===== src/rtl/display_pkg.sv =====
// Shared constants and types for the seven-segment scan controller.
package display_pkg;

    localparam int N_DIGITS = 8;
    localparam logic [6:0] SEG_BLANK = 7'h7F;

    typedef enum logic {
        BLANK = 1'b0,
        SHOW  = 1'b1
    } scan_state_t;

    // Active-low {g,f,e,d,c,b,a} patterns for hex digits 0..F.
    localparam logic [6:0] HEX_SEG [16] = '{
        7'h40, 7'h79, 7'h24, 7'h30, 7'h19, 7'h12, 7'h02, 7'h78,
        7'h00, 7'h10, 7'h08, 7'h03, 7'h46, 7'h21, 7'h06, 7'h0E
    };

endpackage


===== src/rtl/hex_to_sevenseg.sv =====
// Combinational hex nibble to active-low seven-segment pattern.
module hex_to_sevenseg
    import display_pkg::*;
(
    input  logic [3:0] nibble_i,
    output logic [6:0] seg_n_o
);

    assign seg_n_o = HEX_SEG[nibble_i];

endmodule


===== src/rtl/display_scan_controller.sv =====
// Time-multiplexed 8-digit seven-segment scan with per-slot blanking and
// frame-aligned shadow update of the displayed value.
module display_scan_controller
    import display_pkg::*;
#(
    parameter int REFRESH_DIV  = 100000,
    parameter int BLANK_CYCLES = 1000
) (
    input  logic        clk,
    input  logic        reset_n,
    input  logic [31:0] value,
    input  logic        load,
    input  logic [7:0]  digit_en,
    input  logic [7:0]  dp_en,
    output logic [2:0]  digit_sel,
    output logic [6:0]  seg_n,
    output logic        dp_n,
    output logic        frame_done
);

    localparam int CW = $clog2(REFRESH_DIV);
    localparam logic [CW-1:0] SLOT_LAST = CW'(REFRESH_DIV - 1);
    localparam logic [CW-1:0] BLANK_END = CW'(BLANK_CYCLES);

    // slot_cnt_q/dig_q name the position the next edge presents; the
    // output registers then hold exactly that position's values.
    logic [CW-1:0] slot_cnt_q, slot_cnt_d;
    logic [2:0]    dig_q, dig_d;
    logic [2:0]    sel_q, sel_d;
    scan_state_t   state_q, state_d;
    logic [6:0]    seg_q, seg_d;
    logic          dp_q, dp_d;
    logic          fd_q, fd_d;
    logic [31:0]   pending_q, pending_d;
    logic [31:0]   active_q, active_d;
    logic [3:0]    nibble;
    logic [6:0]    hex_seg;

    assign nibble = active_q[{dig_q, 2'b00} +: 4];

    hex_to_sevenseg u_hex (
        .nibble_i (nibble),
        .seg_n_o  (hex_seg)
    );

    always_ff @(posedge clk) begin
        if (!reset_n) begin
            state_q <= BLANK;
        end else begin
            state_q <= state_d;
        end
    end

    always_comb begin
        state_d    = state_q;
        slot_cnt_d = (slot_cnt_q == SLOT_LAST) ? '0 : slot_cnt_q + CW'(1);
        dig_d      = (slot_cnt_q == SLOT_LAST) ? dig_q + 3'd1 : dig_q;
        sel_d      = dig_q;
        seg_d      = SEG_BLANK;
        dp_d       = 1'b1;
        fd_d       = (slot_cnt_q == SLOT_LAST) && (dig_q == 3'(N_DIGITS - 1));
        pending_d  = load ? value : pending_q;
        // The newest load wins at the frame boundary, so active follows pending_d.
        active_d   = fd_q ? pending_d : active_q;

        case (state_q)
            BLANK:   if (slot_cnt_q == BLANK_END) state_d = SHOW;
            SHOW:    if (slot_cnt_q == '0) state_d = BLANK;
            default: state_d = BLANK;
        endcase

        if (state_d == SHOW && digit_en[dig_q]) begin
            seg_d = hex_seg;
            dp_d  = ~dp_en[dig_q];
        end
    end

    always_ff @(posedge clk) begin
        if (!reset_n) begin
            slot_cnt_q <= '0;
            dig_q      <= '0;
            sel_q      <= '0;
            seg_q      <= SEG_BLANK;
            dp_q       <= 1'b1;
            fd_q       <= 1'b0;
            pending_q  <= '0;
            active_q   <= '0;
        end else begin
            slot_cnt_q <= slot_cnt_d;
            dig_q      <= dig_d;
            sel_q      <= sel_d;
            seg_q      <= seg_d;
            dp_q       <= dp_d;
            fd_q       <= fd_d;
            pending_q  <= pending_d;
            active_q   <= active_d;
        end
    end

    assign digit_sel  = sel_q;
    assign seg_n      = seg_q;
    assign dp_n       = dp_q;
    assign frame_done = fd_q;

endmodule


===== config.mk =====
export PLATFORM = asap7
export DESIGN_NAME = display_scan_controller
export DESIGN_NICKNAME = d
export VERILOG_FILES = /design/src/rtl/display_pkg.sv /design/src/rtl/hex_to_sevenseg.sv /design/src/rtl/display_scan_controller.sv
export SDC_FILE = /design/constraint.sdc
export NUM_CORES = 1
export LEC_CHECK = 0
export ABC_AREA = 0
export BUFFER_PORTS_ARGS = -buffer_cell BUFx2_ASAP7_75t_R
export CAP_MARGIN = 20
export CORE_ASPECT_RATIO = 0.7
export CORE_MARGIN = 3
export CORE_UTILIZATION = 58
export CORNER = WC
export CTS_CLUSTER_SIZE = 16
export DETAILED_ROUTE_END_ITERATION = 10
export PLACE_DENSITY = 0.81
export REMOVE_ABC_BUFFERS = 1
export SLEW_MARGIN = 20
export SYNTH_ARGS = -nofsm -noshare
export SYNTH_HDL_FRONTEND = slang
export SYNTH_HIERARCHICAL = 1
export SYNTH_MINIMUM_KEEP_SIZE = 0
export SYNTH_SLANG_ARGS = --single-unit

===== constraint.sdc =====
# times in ps, capacitances in fF
create_clock -name clk -period 660 [get_ports clk]
set_input_delay 66 -clock clk [delete_from_list [all_inputs] [get_ports clk]]
set_output_delay 66 -clock clk [all_outputs]
set_load 1 [all_outputs]

==> summary.md, run 1 <==
| Metric | Value |
|---|---|
| Status | finished, final reports clean |
| Die Area | 282 µm² |
| Post-Syn Instances | 536 |
| Final setup viols | 0 |
| Core area | 111 µm² |
| RSZ-0062 raised after global routing | no |
| Crit end category | flop |
| CTS H-tree lvls | 3 |
| Family with the most delay on the worst path | compound AO/OA/AOI/OAI gates |
| Synthesis Warnings | 33 |
| Vias in the first global route | 3883 |
| Final nets | 605 |
| Final period util | 83.8% |
| Vias after detailed routing | 4255 |
| Pwr/cell area | 3310 nW/µm² |
| Post-DR wirelength/cell | 1.89 µm |
| Drt pass-1 iters | 4 |
| Unique masters post-synth | 29 |
| CTS tree | built |
| GRT Overall Usage | 5.03% |
| Sequential area share after synthesis | 42.3% |
| Max-cap violations | 0 |
| Share of cells above drive strength 1 | 37.6% |
| Most frequent cells in the layout | 95 x DFFHQNx1, 66 x BUFx2, 65 x NAND2x1 |
| Mapped Area | 66.9 µm² |
| Die Width | 18.8 µm |
| Setup Fix Bufs, Post-CTS | 0 |
| Hold crit path type | input port to flop |
| Post-route minimum period | 553 ps |
| Worst path slowest cell | DFFHQNx2 |
| Io pins | 63 |
| Crit Path Category | flop to flop |
| Max-slew violations | 0 |
| Yosys top cell area share | 42.3% |
| CP Data Arrival Time | 644 ps |
| DRC violations left | 0 |
| Leakage | 984 nW |
| Via/cell ratio | 6.83 |
| Worst skew pair latency | 95 ps |
| CP max FO | 32 |
| Final Util | 64.8% |
| Crit path buf inv count | 2 |
| Worst VDD drop | 1.02 mV |
| Max Fclk | 1810 MHz |
| Initial core utilization | 60.5% |
| CP Launch Type | flop |
| CTS Buffer Depth | 2 |
| Diode count | 0 |
| Final Skew | 6.77 ps |
| Post-route setup slack | 107 ps |
| Commonest non-fill, non-tap cell in the layout | DFFHQNx1 |
| Clk slew on worst S/H paths | 41 ps |
| CTS Buf Count | 9 |
| Slew HR | 45.4% |
| Yosys reg bits | 97 |
| Ys flop type | DFFHQNx1 |
| Clock root buffer master | BUFx4 |
| Post-CTS resize count | 0 |
| Main area contributors after synthesis | DFFHQNx1 42%, OA211x2 8.7%, NAND2x1 8.5% |
| Most area-hungry cell type in the Yosys netlist | DFFHQNx1 |
| DIE HEIGHT | 15.0 µm |
| Total clock sinks | 97 |
| Area grow syn2layout | 7.22% |
| Post-synthesis area per instance | 0.125 µm² |
| Final WL | 1180 µm |
| First-pass GRT wire length | 1900 µm |
| Max incr delay on CP | 114 ps |
| Global placement routability congestion | 0.522 |
| Pre-CTS WS | 114 ps |
| Placed wire-length estimate | 882 µm |
| Drt initial violations | 152 |
| ANT nets after route | 0 |
| IO Port Bufs | 62 |
| Worst-Margin Slew | 175 ps |
| # hold bufs at CTS | 0 |
| Row count | 32 |
| Asr flop ratio synth | 0% |
| Largest net degree at the start of global routing | 59 |
| Crit-path cells | BUFx3, NAND2x1, OA211x2, AO21x1, OA21x2, INVx1, AND2x2, AO32x1, AO21x2, OR3x1 |
| GRT overflow | 0 |
| Req. time, crit path | 751 ps |
| Fin. Hold Viols | 0 |
-- stage by stage --
stage          hold slack [ps]  std cells  power [mW]  cell area [µm²]  TNS (ps)
2_1_floorplan             68.9        472       0.157             62.1      -343
3_3_place_gp               103        603       0.165             69.0         0
3_5_place_dp               103        603       0.165             69.0         0
4_1_cts                   20.4        619       0.238             70.8         0
5_1_grt                   18.7        623       0.243             71.7         0
6_report                  23.6        623       0.237             71.7         0
-- cell families after synthesis --
| kind of cell | synth area share [%] |
|---|---|
| DFF | 42.3 |
| xor gates and xnor gates | 1.20 |
| buffers and inverters | 10.0 |
| and+or+nand+nor | 28.0 |
| AOI/OAI and AO/OA | 18.3 |
| adders and majority gates | 0.196 |
-- final timing paths --
| check | slack, ps | to | cells after the start | startpoint |
|---|---|---|---|---|
| min | 24 | slot_cnt_q[3] | 2 | reset_n |
| max | 107 | seg_n[0] | 10 | dig_q[1] |
| max reg2reg | 107 | seg_n[0] | 10 | dig_q[1] |
| min reg2reg | 104 | slot_cnt_q[4] | 2 | slot_cnt_q[4] |
-- registers in the layout, indices dropped and copies added (netlist names) --
| register | cells |
|---|---|
| dp_n | 1 |
| active_q | 32 |
| frame_done | 1 |
| pending_q | 32 |
| dig_q | 3 |
| slot_cnt_q | 17 |
| digit_sel | 3 |
| seg_n | 7 |
| state_q | 1 |
-- power by group --
part / switching (mW) / internal (mW) / total (mW)
sequential: 0.00154 / 0.139 / 0.141
combinational: 0.00808 / 0.0102 / 0.0190
clock: 0.0423 / 0.0352 / 0.0775
total: 0.0519 / 0.184 / 0.237
-- final cells by class --
type / count / area [µm²]
clock buffer: 15 / 1.66
clock inverter: 1 / 0.0729
fill: 580 / 38.9
inverter: 43 / 1.94
multi-input combinational: 332 / 31.9
sequential: 97 / 28.3
tap: 64 / 1.87
timing repair buffer: 71 / 5.93
-- per-layer routing --
metal	part of all wire, %	wire (µm)	GRT usage [%]	up-vias
M7	0	0	0	-
M6	0	0	0	0
M5	6.0	70	2.31	0
M4	12	143	3.11	38
M3	38	444	7.73	211
M2	44	517	11.7	2217
M1	-	-	-	1789
-- synth_stat cells, types with 2 or more instances --
library cell	number
XOR2x2	4
OAI21x1	9
DFFHQNx1	97
NOR2x1	34
AO221x1	2
OA21x2	6
BUFx2	62
AND2x4	2
INVx1	41
AND4x1	3
OA211x2	50
OR4x1	3
AND2x2	42
NAND2x1	65
OR3x1	21
AO21x1	45
OR5x1	6
OR2x2	11
AND3x1	23
Power figures use the tool's default switching activity.
==> run 2, diff against run 1 <==
Clock period 660 ps to 537 ps, I/O delays scaled along.
==> summary.md, run 2 (same netlist as run 1, synthesis figures left out) <==
| Metric | Value |
|---|---|
| Critical Path Start | dig_q[1] (unchanged) |
| Crit end category | flop (unchanged) |
| IO Port Bufs | 62 (unchanged) |
| Worst skew pair latency | 97 ps (was 95 ps) |
| Core area | 111 µm² (unchanged) |
| Pwr/cell area | 4300 nW/µm² (was 3310 nW/µm²) |
| Fin. Hold Viols | 0 (unchanged) |
| Crit Path Category | flop to flop (unchanged) |
| ANT nets after route | 0 (unchanged) |
| RSZ-0062 raised after global routing | no (unchanged) |
| CTS Buffer Depth | 2 (unchanged) |
| Worst VDD drop | 1.34 mV (was 1.02 mV) |
| Clk slew on worst S/H paths | 43 ps (was 41 ps) |
| DRT M2 WL | 512 µm (was 517 µm) |
| Final Util | 65.1% (was 64.8%) |
| Worst hold slack | 10.8 ps (was 23.6 ps) |
| Max-cap violations | 0 (unchanged) |
| Final WL | 1180 µm (about the same) |
| Critical path endpoint | seg_n[0] (unchanged) |
| Io pins | 63 (unchanged) |
| Die Width | 18.8 µm (unchanged) |
| Post-CTS resize count | 0 (unchanged) |
| Final nets | 610 (was 605) |
| Pre-CTS WS | 40.0 ps (was 114 ps) |
| GRT Overall Usage | 5.06% (was 5.03%) |
| CP Launch Type | flop (unchanged) |
| Total clock sinks | 97 (unchanged) |
| Max-slew violations | 0 (unchanged) |
| Status | finished, final reports clean (unchanged) |
| Final Skew | 7.30 ps (was 6.77 ps) |
| Vias in the first global route | 3884 (was 3883) |
| Routed wl M3 | 475 µm (was 444 µm) |
| Clock root buffer master | BUFx4 (unchanged) |
| DIE HEIGHT | 15.0 µm (unchanged) |
| # hold bufs at CTS | 0 (unchanged) |
| Post-route cell area | 72.0 µm² (was 71.7 µm²) |
| CTS tree | built (unchanged) |
| CTS Buf Count | 9 (unchanged) |
| Via/cell ratio | 6.84 (was 6.83) |
| Initial core utilization | 60.5% (unchanged) |
| Hold crit path type | input port to flop (unchanged) |
| First-pass GRT wire length | 1900 µm (about the same) |
| DRC violations left | 0 (unchanged) |
| Final period util | 94.1% (was 83.8%) |
| R2r worst-path depth | 10 (unchanged) |
| Drt initial violations | 132 (was 152) |
| Final setup viols | 0 (unchanged) |
| Post-route setup slack | 31.5 ps (was 107 ps) |
| Worst-Margin Slew | 170 ps (was 175 ps) |
| Area grow syn2layout | 7.65% (was 7.22%) |
| Largest net degree at the start of global routing | 57 (was 59) |
| Max Fclk | 1980 MHz (was 1810 MHz) |
| Diode count | 0 (unchanged) |
| CTS H-tree lvls | 3 (unchanged) |
| Drt pass-1 iters | 4 (unchanged) |
| Row count | 32 (unchanged) |
| CP Data Arrival Time | 599 ps (was 644 ps) |
| Most frequent cells in the layout | 95 x DFFHQNx1, 69 x BUFx2, 65 x NAND2x1 (was 95 x DFFHQNx1, 66 x BUFx2, 65 x NAND2x1) |
| GRT overflow | 0 (unchanged) |
| Reg2Reg Launch Point | dig_q[1] (unchanged) |
| Req. time, crit path | 630 ps (was 751 ps) |
| Routed wl M4 | 138 µm (was 143 µm) |
| Top Registers | active_q: 32 flops, pending_q: 32 flops, slot_cnt_q: 17 flops (unchanged) |
| Placed wire-length estimate | 906 µm (was 882 µm) |
| CP max FO | 14 (was 32) |
| Slew HR | 46.9% (was 45.4%) |
| Leakage | 987 nW (was 984 nW) |
| Commonest non-fill, non-tap cell in the layout | DFFHQNx1 (unchanged) |
| Critical R2R Capture | seg_n[0] (unchanged) |
| Die Area | 282 µm² (unchanged) |
| Final Total Pwr | 309 µW (was 237 µW) |
| Setup Fix Bufs, Post-CTS | 0 (unchanged) |
| Post-route minimum period | 506 ps (was 553 ps) |
| Post-DP Area | 69.8 µm² (was 69.0 µm²) |
| Register-to-Register Setup Slack | 31 ps (was 107 ps) |
| Global placement routability congestion | 0.518 (was 0.522) |
| Post-DR wirelength/cell | 1.88 µm (was 1.89 µm) |
| Share of cells above drive strength 1 | 38.1% (was 37.6%) |
| Vias after detailed routing | 4295 (was 4255) |
-- run 2: changes by cell type in the layout (fill, tap and decap cells not counted), sizes merged --
cell  before  now
BUF       86   90
INV       44   45
-- run 2: metrics by stage --
step	std cells	TNS, ps
floorplan	472	-1204
global placement	612	0
detailed placement	612	0
CTS	628	0
global route	628	0
finish	628	0
-- run 2: how the worst min path moves through the flow --
stage	endpoint	depth (start not counted)	slack [ps]	startpoint
floorplan	dig_q[0]	1	57	reset_n
global placement	slot_cnt_q[11]	2	102	slot_cnt_q[11]
detailed placement	slot_cnt_q[11]	2	103	slot_cnt_q[11]
CTS	pending_q[21]	3	9	value[21]
global route	pending_q[21]	3	5	value[21]
finish	pending_q[21]	3	11	value[21]
-- run 2: layout make-up --
type | count | area, µm²
well taps | 64 | 1.87
inverters | 43 | 1.94
clock buffers | 14 | 2.04
fillers | 582 | 38.6
flip-flops and latches | 97 | 28.3
multi-input cells | 332 | 31.9
clock inverters | 2 | 0.146
repair buffers | 76 | 5.77
-- run 2: critical path, stage by stage (launching register included) --
cell and delay, ps:
DFFHQNx2 107, BUFx3 54, NAND2x1 26, OA211x2 40, AO21x1 24, OA21x2 55
INVx1 31, AND2x2 39, AO32x1 45, AO21x2 38, OR3x1 41
-- run 2: power breakdown --
group | switching, mW | internal, mW | total, mW
Combinational | 0.0102 | 0.0122 | 0.0231
Clock | 0.0542 | 0.0591 | 0.113
Sequential | 0.00170 | 0.171 | 0.173
-- run 2: metal layers --
layer	global-route usage [%]	vias to the layer above	share of wire, %
M3	8.00	227	40
M4	3.30	29	12
M6	0	0	0
M7	0	-	0
M5	1.79	0	4.5
M1	-	1799	-
M2	11.9	2240	43
==> run 3, diff against run 2 <==
Settings changed: SYNTH_HIERARCHICAL 1 to unset, SYNTH_MINIMUM_KEEP_SIZE 0 to unset.
==> summary.md, run 3 <==
| Metric | Value |
|---|---|
| Row count | 32 (unchanged) |
| Drt initial violations | 164 (was 132) |
| Synthesis Warnings | 1 (was 33) |
| Worst-Margin Slew | 215 ps (was 170 ps) |
| First-pass GRT wire length | 1910 µm (was 1900 µm) |
| Share of cells above drive strength 1 | 42.0% (was 38.1%) |
| Ys flop type | DFFHQNx1 (unchanged) |
| Worst VDD drop | 1.33 mV (was 1.34 mV) |
| Vias in the first global route | 3958 (was 3884) |
| CP Launch Type | flop (unchanged) |
| Post-Syn Instances | 519 (was 536) |
| Vias after detailed routing | 4225 (was 4295) |
| Global placement routability congestion | 0.526 (was 0.518) |
| Max-cap violations | 0 (unchanged) |
| Max Fclk | 1920 MHz (was 1980 MHz) |
| Yosys reg bits | 97 (unchanged) |
| Io pins | 63 (unchanged) |
| Die Area | 280 µm² (was 282 µm²) |
| Main area contributors after synthesis | DFFHQNx1 43%, AND2x2 8.5%, NAND2x1 7.4% (was DFFHQNx1 42%, OA211x2 8.7%, NAND2x1 8.5%) |
| Post-route setup slack | 15.9 ps (was 31.5 ps) |
| Family with the most delay on the worst path | simple AND/OR/NAND/NOR gates (was compound AO/OA/AOI/OAI gates) |
| GRT overflow | 0 (unchanged) |
| Pwr/cell area | 4500 nW/µm² (was 4300 nW/µm²) |
| Via/cell ratio | 6.91 (was 6.84) |
| GRT Overall Usage | 5.14% (was 5.06%) |
| IO Port Bufs | 62 (unchanged) |
| Most frequent cells in the layout | 96 x DFFHQNx1, 77 x BUFx2, 64 x AND2x2 (was 95 x DFFHQNx1, 69 x BUFx2, 65 x NAND2x1) |
| Crit-path most repeated cell | OR3x1 |
| Crit Path Category | flop to flop (unchanged) |
| Clk slew on worst S/H paths | 44 ps (was 43 ps) |
| Crit-path cells | OR5x2, OR4x2, OR3x1, OR3x1, OR2x6, OAI21x1, AND3x2 (was BUFx3, NAND2x1, OA211x2, AO21x1, OA21x2, INVx1, AND2x2, AO32x1, AO21x2, OR3x1) |
| CTS Buffer Depth | 2 (unchanged) |
| DRC violations left | 0 (unchanged) |
| Post-route minimum period | 521 ps (was 506 ps) |
| Unique masters post-synth | 32 (was 29) |
| Asr flop ratio synth | 0% (unchanged) |
| Most frequent cell after synthesis | DFFHQNx1 (unchanged) |
| Core area | 110 µm² (was 111 µm²) |
| Top Registers | active_q: 32 flops, pending_q: 32 flops, slot_cnt_q: 17 flops (unchanged) |
| Final nets | 594 (was 610) |
| Post-synthesis area per instance | 0.128 µm² (was 0.125 µm²) |
| Crit path buf inv count | 0 (was 2) |
| Area grow syn2layout | 8.43% (was 7.65%) |
| Status | finished, final reports clean (unchanged) |
| Placed wire-length estimate | 892 µm (was 906 µm) |
| Diode count | 0 (unchanged) |
| Post-CTS resize count | 0 (unchanged) |
| Mapped Area | 66.2 µm² (was 66.9 µm²) |
| Post-DR wirelength/cell | 1.91 µm (was 1.88 µm) |
| Worst hold slack | 9.99 ps (was 10.8 ps) |
| Initial core utilization | 60.1% (was 60.5%) |
| Slew HR | 33.0% (was 46.9%) |
| Sequential area share after synthesis | 42.7% (was 42.3%) |
| Final period util | 97.0% (was 94.1%) |
| Pre-CTS WS | 23.0 ps (was 40.0 ps) |
| CP max FO | 5 (was 14) |
| Drt pass-1 iters | 6 (was 4) |
| Worst path slowest cell | OR5x2 (was DFFHQNx2) |
| CTS H-tree lvls | 3 (unchanged) |
| CTS tree | built (unchanged) |
| Most area-hungry cell type in the Yosys netlist | DFFHQNx1 (unchanged) |
| Clock root buffer master | BUFx4 (unchanged) |
| Fin. Hold Viols | 0 (unchanged) |
| RSZ-0062 raised after global routing | no (unchanged) |
| Max-slew violations | 0 (unchanged) |
| Top post-synthesis cells by count | 97 x DFFHQNx1, 65 x BUFx2, 64 x AND2x2 (was 97 x DFFHQNx1, 65 x NAND2x1, 62 x BUFx2) |
| Setup Fix Bufs, Post-CTS | 0 (unchanged) |
| DIE HEIGHT | 14.9 µm (was 15.0 µm) |
| Worst skew pair latency | 97 ps (about the same) |
| Leakage | 963 nW (was 987 nW) |
| Final Skew | 6.91 ps (was 7.30 ps) |
| Final setup viols | 0 (unchanged) |
| CTS Buf Count | 9 (unchanged) |
| Req. time, crit path | 613 ps (was 630 ps) |
| Total clock sinks | 97 (unchanged) |
| Die Width | 18.8 µm (about the same) |
| # hold bufs at CTS | 0 (unchanged) |
| Max incr delay on CP | 90 ps (was 107 ps) |
| CP Data Arrival Time | 597 ps (was 599 ps) |
| Crit end category | flop (unchanged) |
| Commonest non-fill, non-tap cell in the layout | DFFHQNx1 (unchanged) |
| Final WL | 1170 µm (was 1180 µm) |
| ANT nets after route | 0 (unchanged) |
| Hold crit path type | input port to flop (unchanged) |
| Yosys top cell area share | 42.7% (was 42.3%) |
| Final Total Pwr | 323 µW (was 309 µW) |
| Largest net degree at the start of global routing | 64 (was 57) |
[run 3: cell count changes after synthesis, moves of 9 or more]
cell and change:
OR3x1 -9, OA211x2 -9, AO21x1 +10, INVx1 -19, NAND2x1 -9, AND2x2 +22
[run 3: logic make-up (layout without fill, tap and decap cells)]
| logic type | Yosys count | after routing | share of synthesized area (%) |
|---|---|---|---|
| DFF | 97 | 97 | 42.7 |
| AOI/OAI and AO/OA | 114 | 114 | 18.0 |
| xor gates and xnor gates | 4 | 4 | 0.969 |
| and+or+nand+nor | 214 | 214 | 29.2 |
| adders and majority gates | 1 | 1 | 0.198 |
| buffers and inverters | 89 | 117 | 8.92 |
[run 3: per-layer routing]
| layer | vias up | global-route usage (%) | wire (µm) |
|---|---|---|---|
| M3 | 204 | 7.87 | 459 |
| M1 | 1749 | - | - |
| M7 | - | 0 | 0 |
| M5 | 0 | 1.74 | 48 |
| M4 | 25 | 3.33 | 141 |
| M2 | 2247 | 12.6 | 520 |
| M6 | 0 | 0 | 0 |
[run 3: path summary, 6_finish.rpt]
kind | cells past startpoint | to | slack [ps] | from
worst max-delay path | 7 | slot_cnt_q[16] | 16 | slot_cnt_q[3]
worst min-delay path | 3 | pending_q[26] | 10 | value[26]
worst min register to register | 2 | slot_cnt_q[13] | 102 | slot_cnt_q[13]
worst max register to register | 7 | slot_cnt_q[16] | 16 | slot_cnt_q[3]
[run 3: metrics by stage]
stage / util, % / TNS (ps) / std cells / cell area, µm²
after detailed placement: 62.8 / 0 / 596 / 69.1
after global placement: 62.8 / 0 / 596 / 69.1
after CTS: 65.2 / 0 / 611 / 71.8
final: 65.2 / 0 / 611 / 71.8
after global routing: 65.2 / 0 / 611 / 71.8
after floorplan: - / -166 / 452 / 61.3
[run 3: power by group]
part           leakage (nW)  internal, mW  switching [mW]
Sequential              259         0.171         0.00148
Combinational           656        0.0125          0.0104
Clock                  48.6        0.0698          0.0572
Total                   963         0.253          0.0692
[run 3: final cells by class]
class                      count  area (µm²)
tap                           64        1.87
fill                         551        38.3
sequential                    97        28.3
clock buffer                  12        2.23
multi-input combinational    333        32.0
clock inverter                 3       0.467
inverter                      22       0.962
timing repair buffer          80        5.93
[run 3: worst register-to-register path: cells and delay by family (launching register included)]
| family | cells | stage delay [ps] |
|---|---|---|
| and+or+nand+nor | 6 | 393 |
| DFF | 1 | 88 |
| AOI/OAI and AO/OA | 1 | 19 |
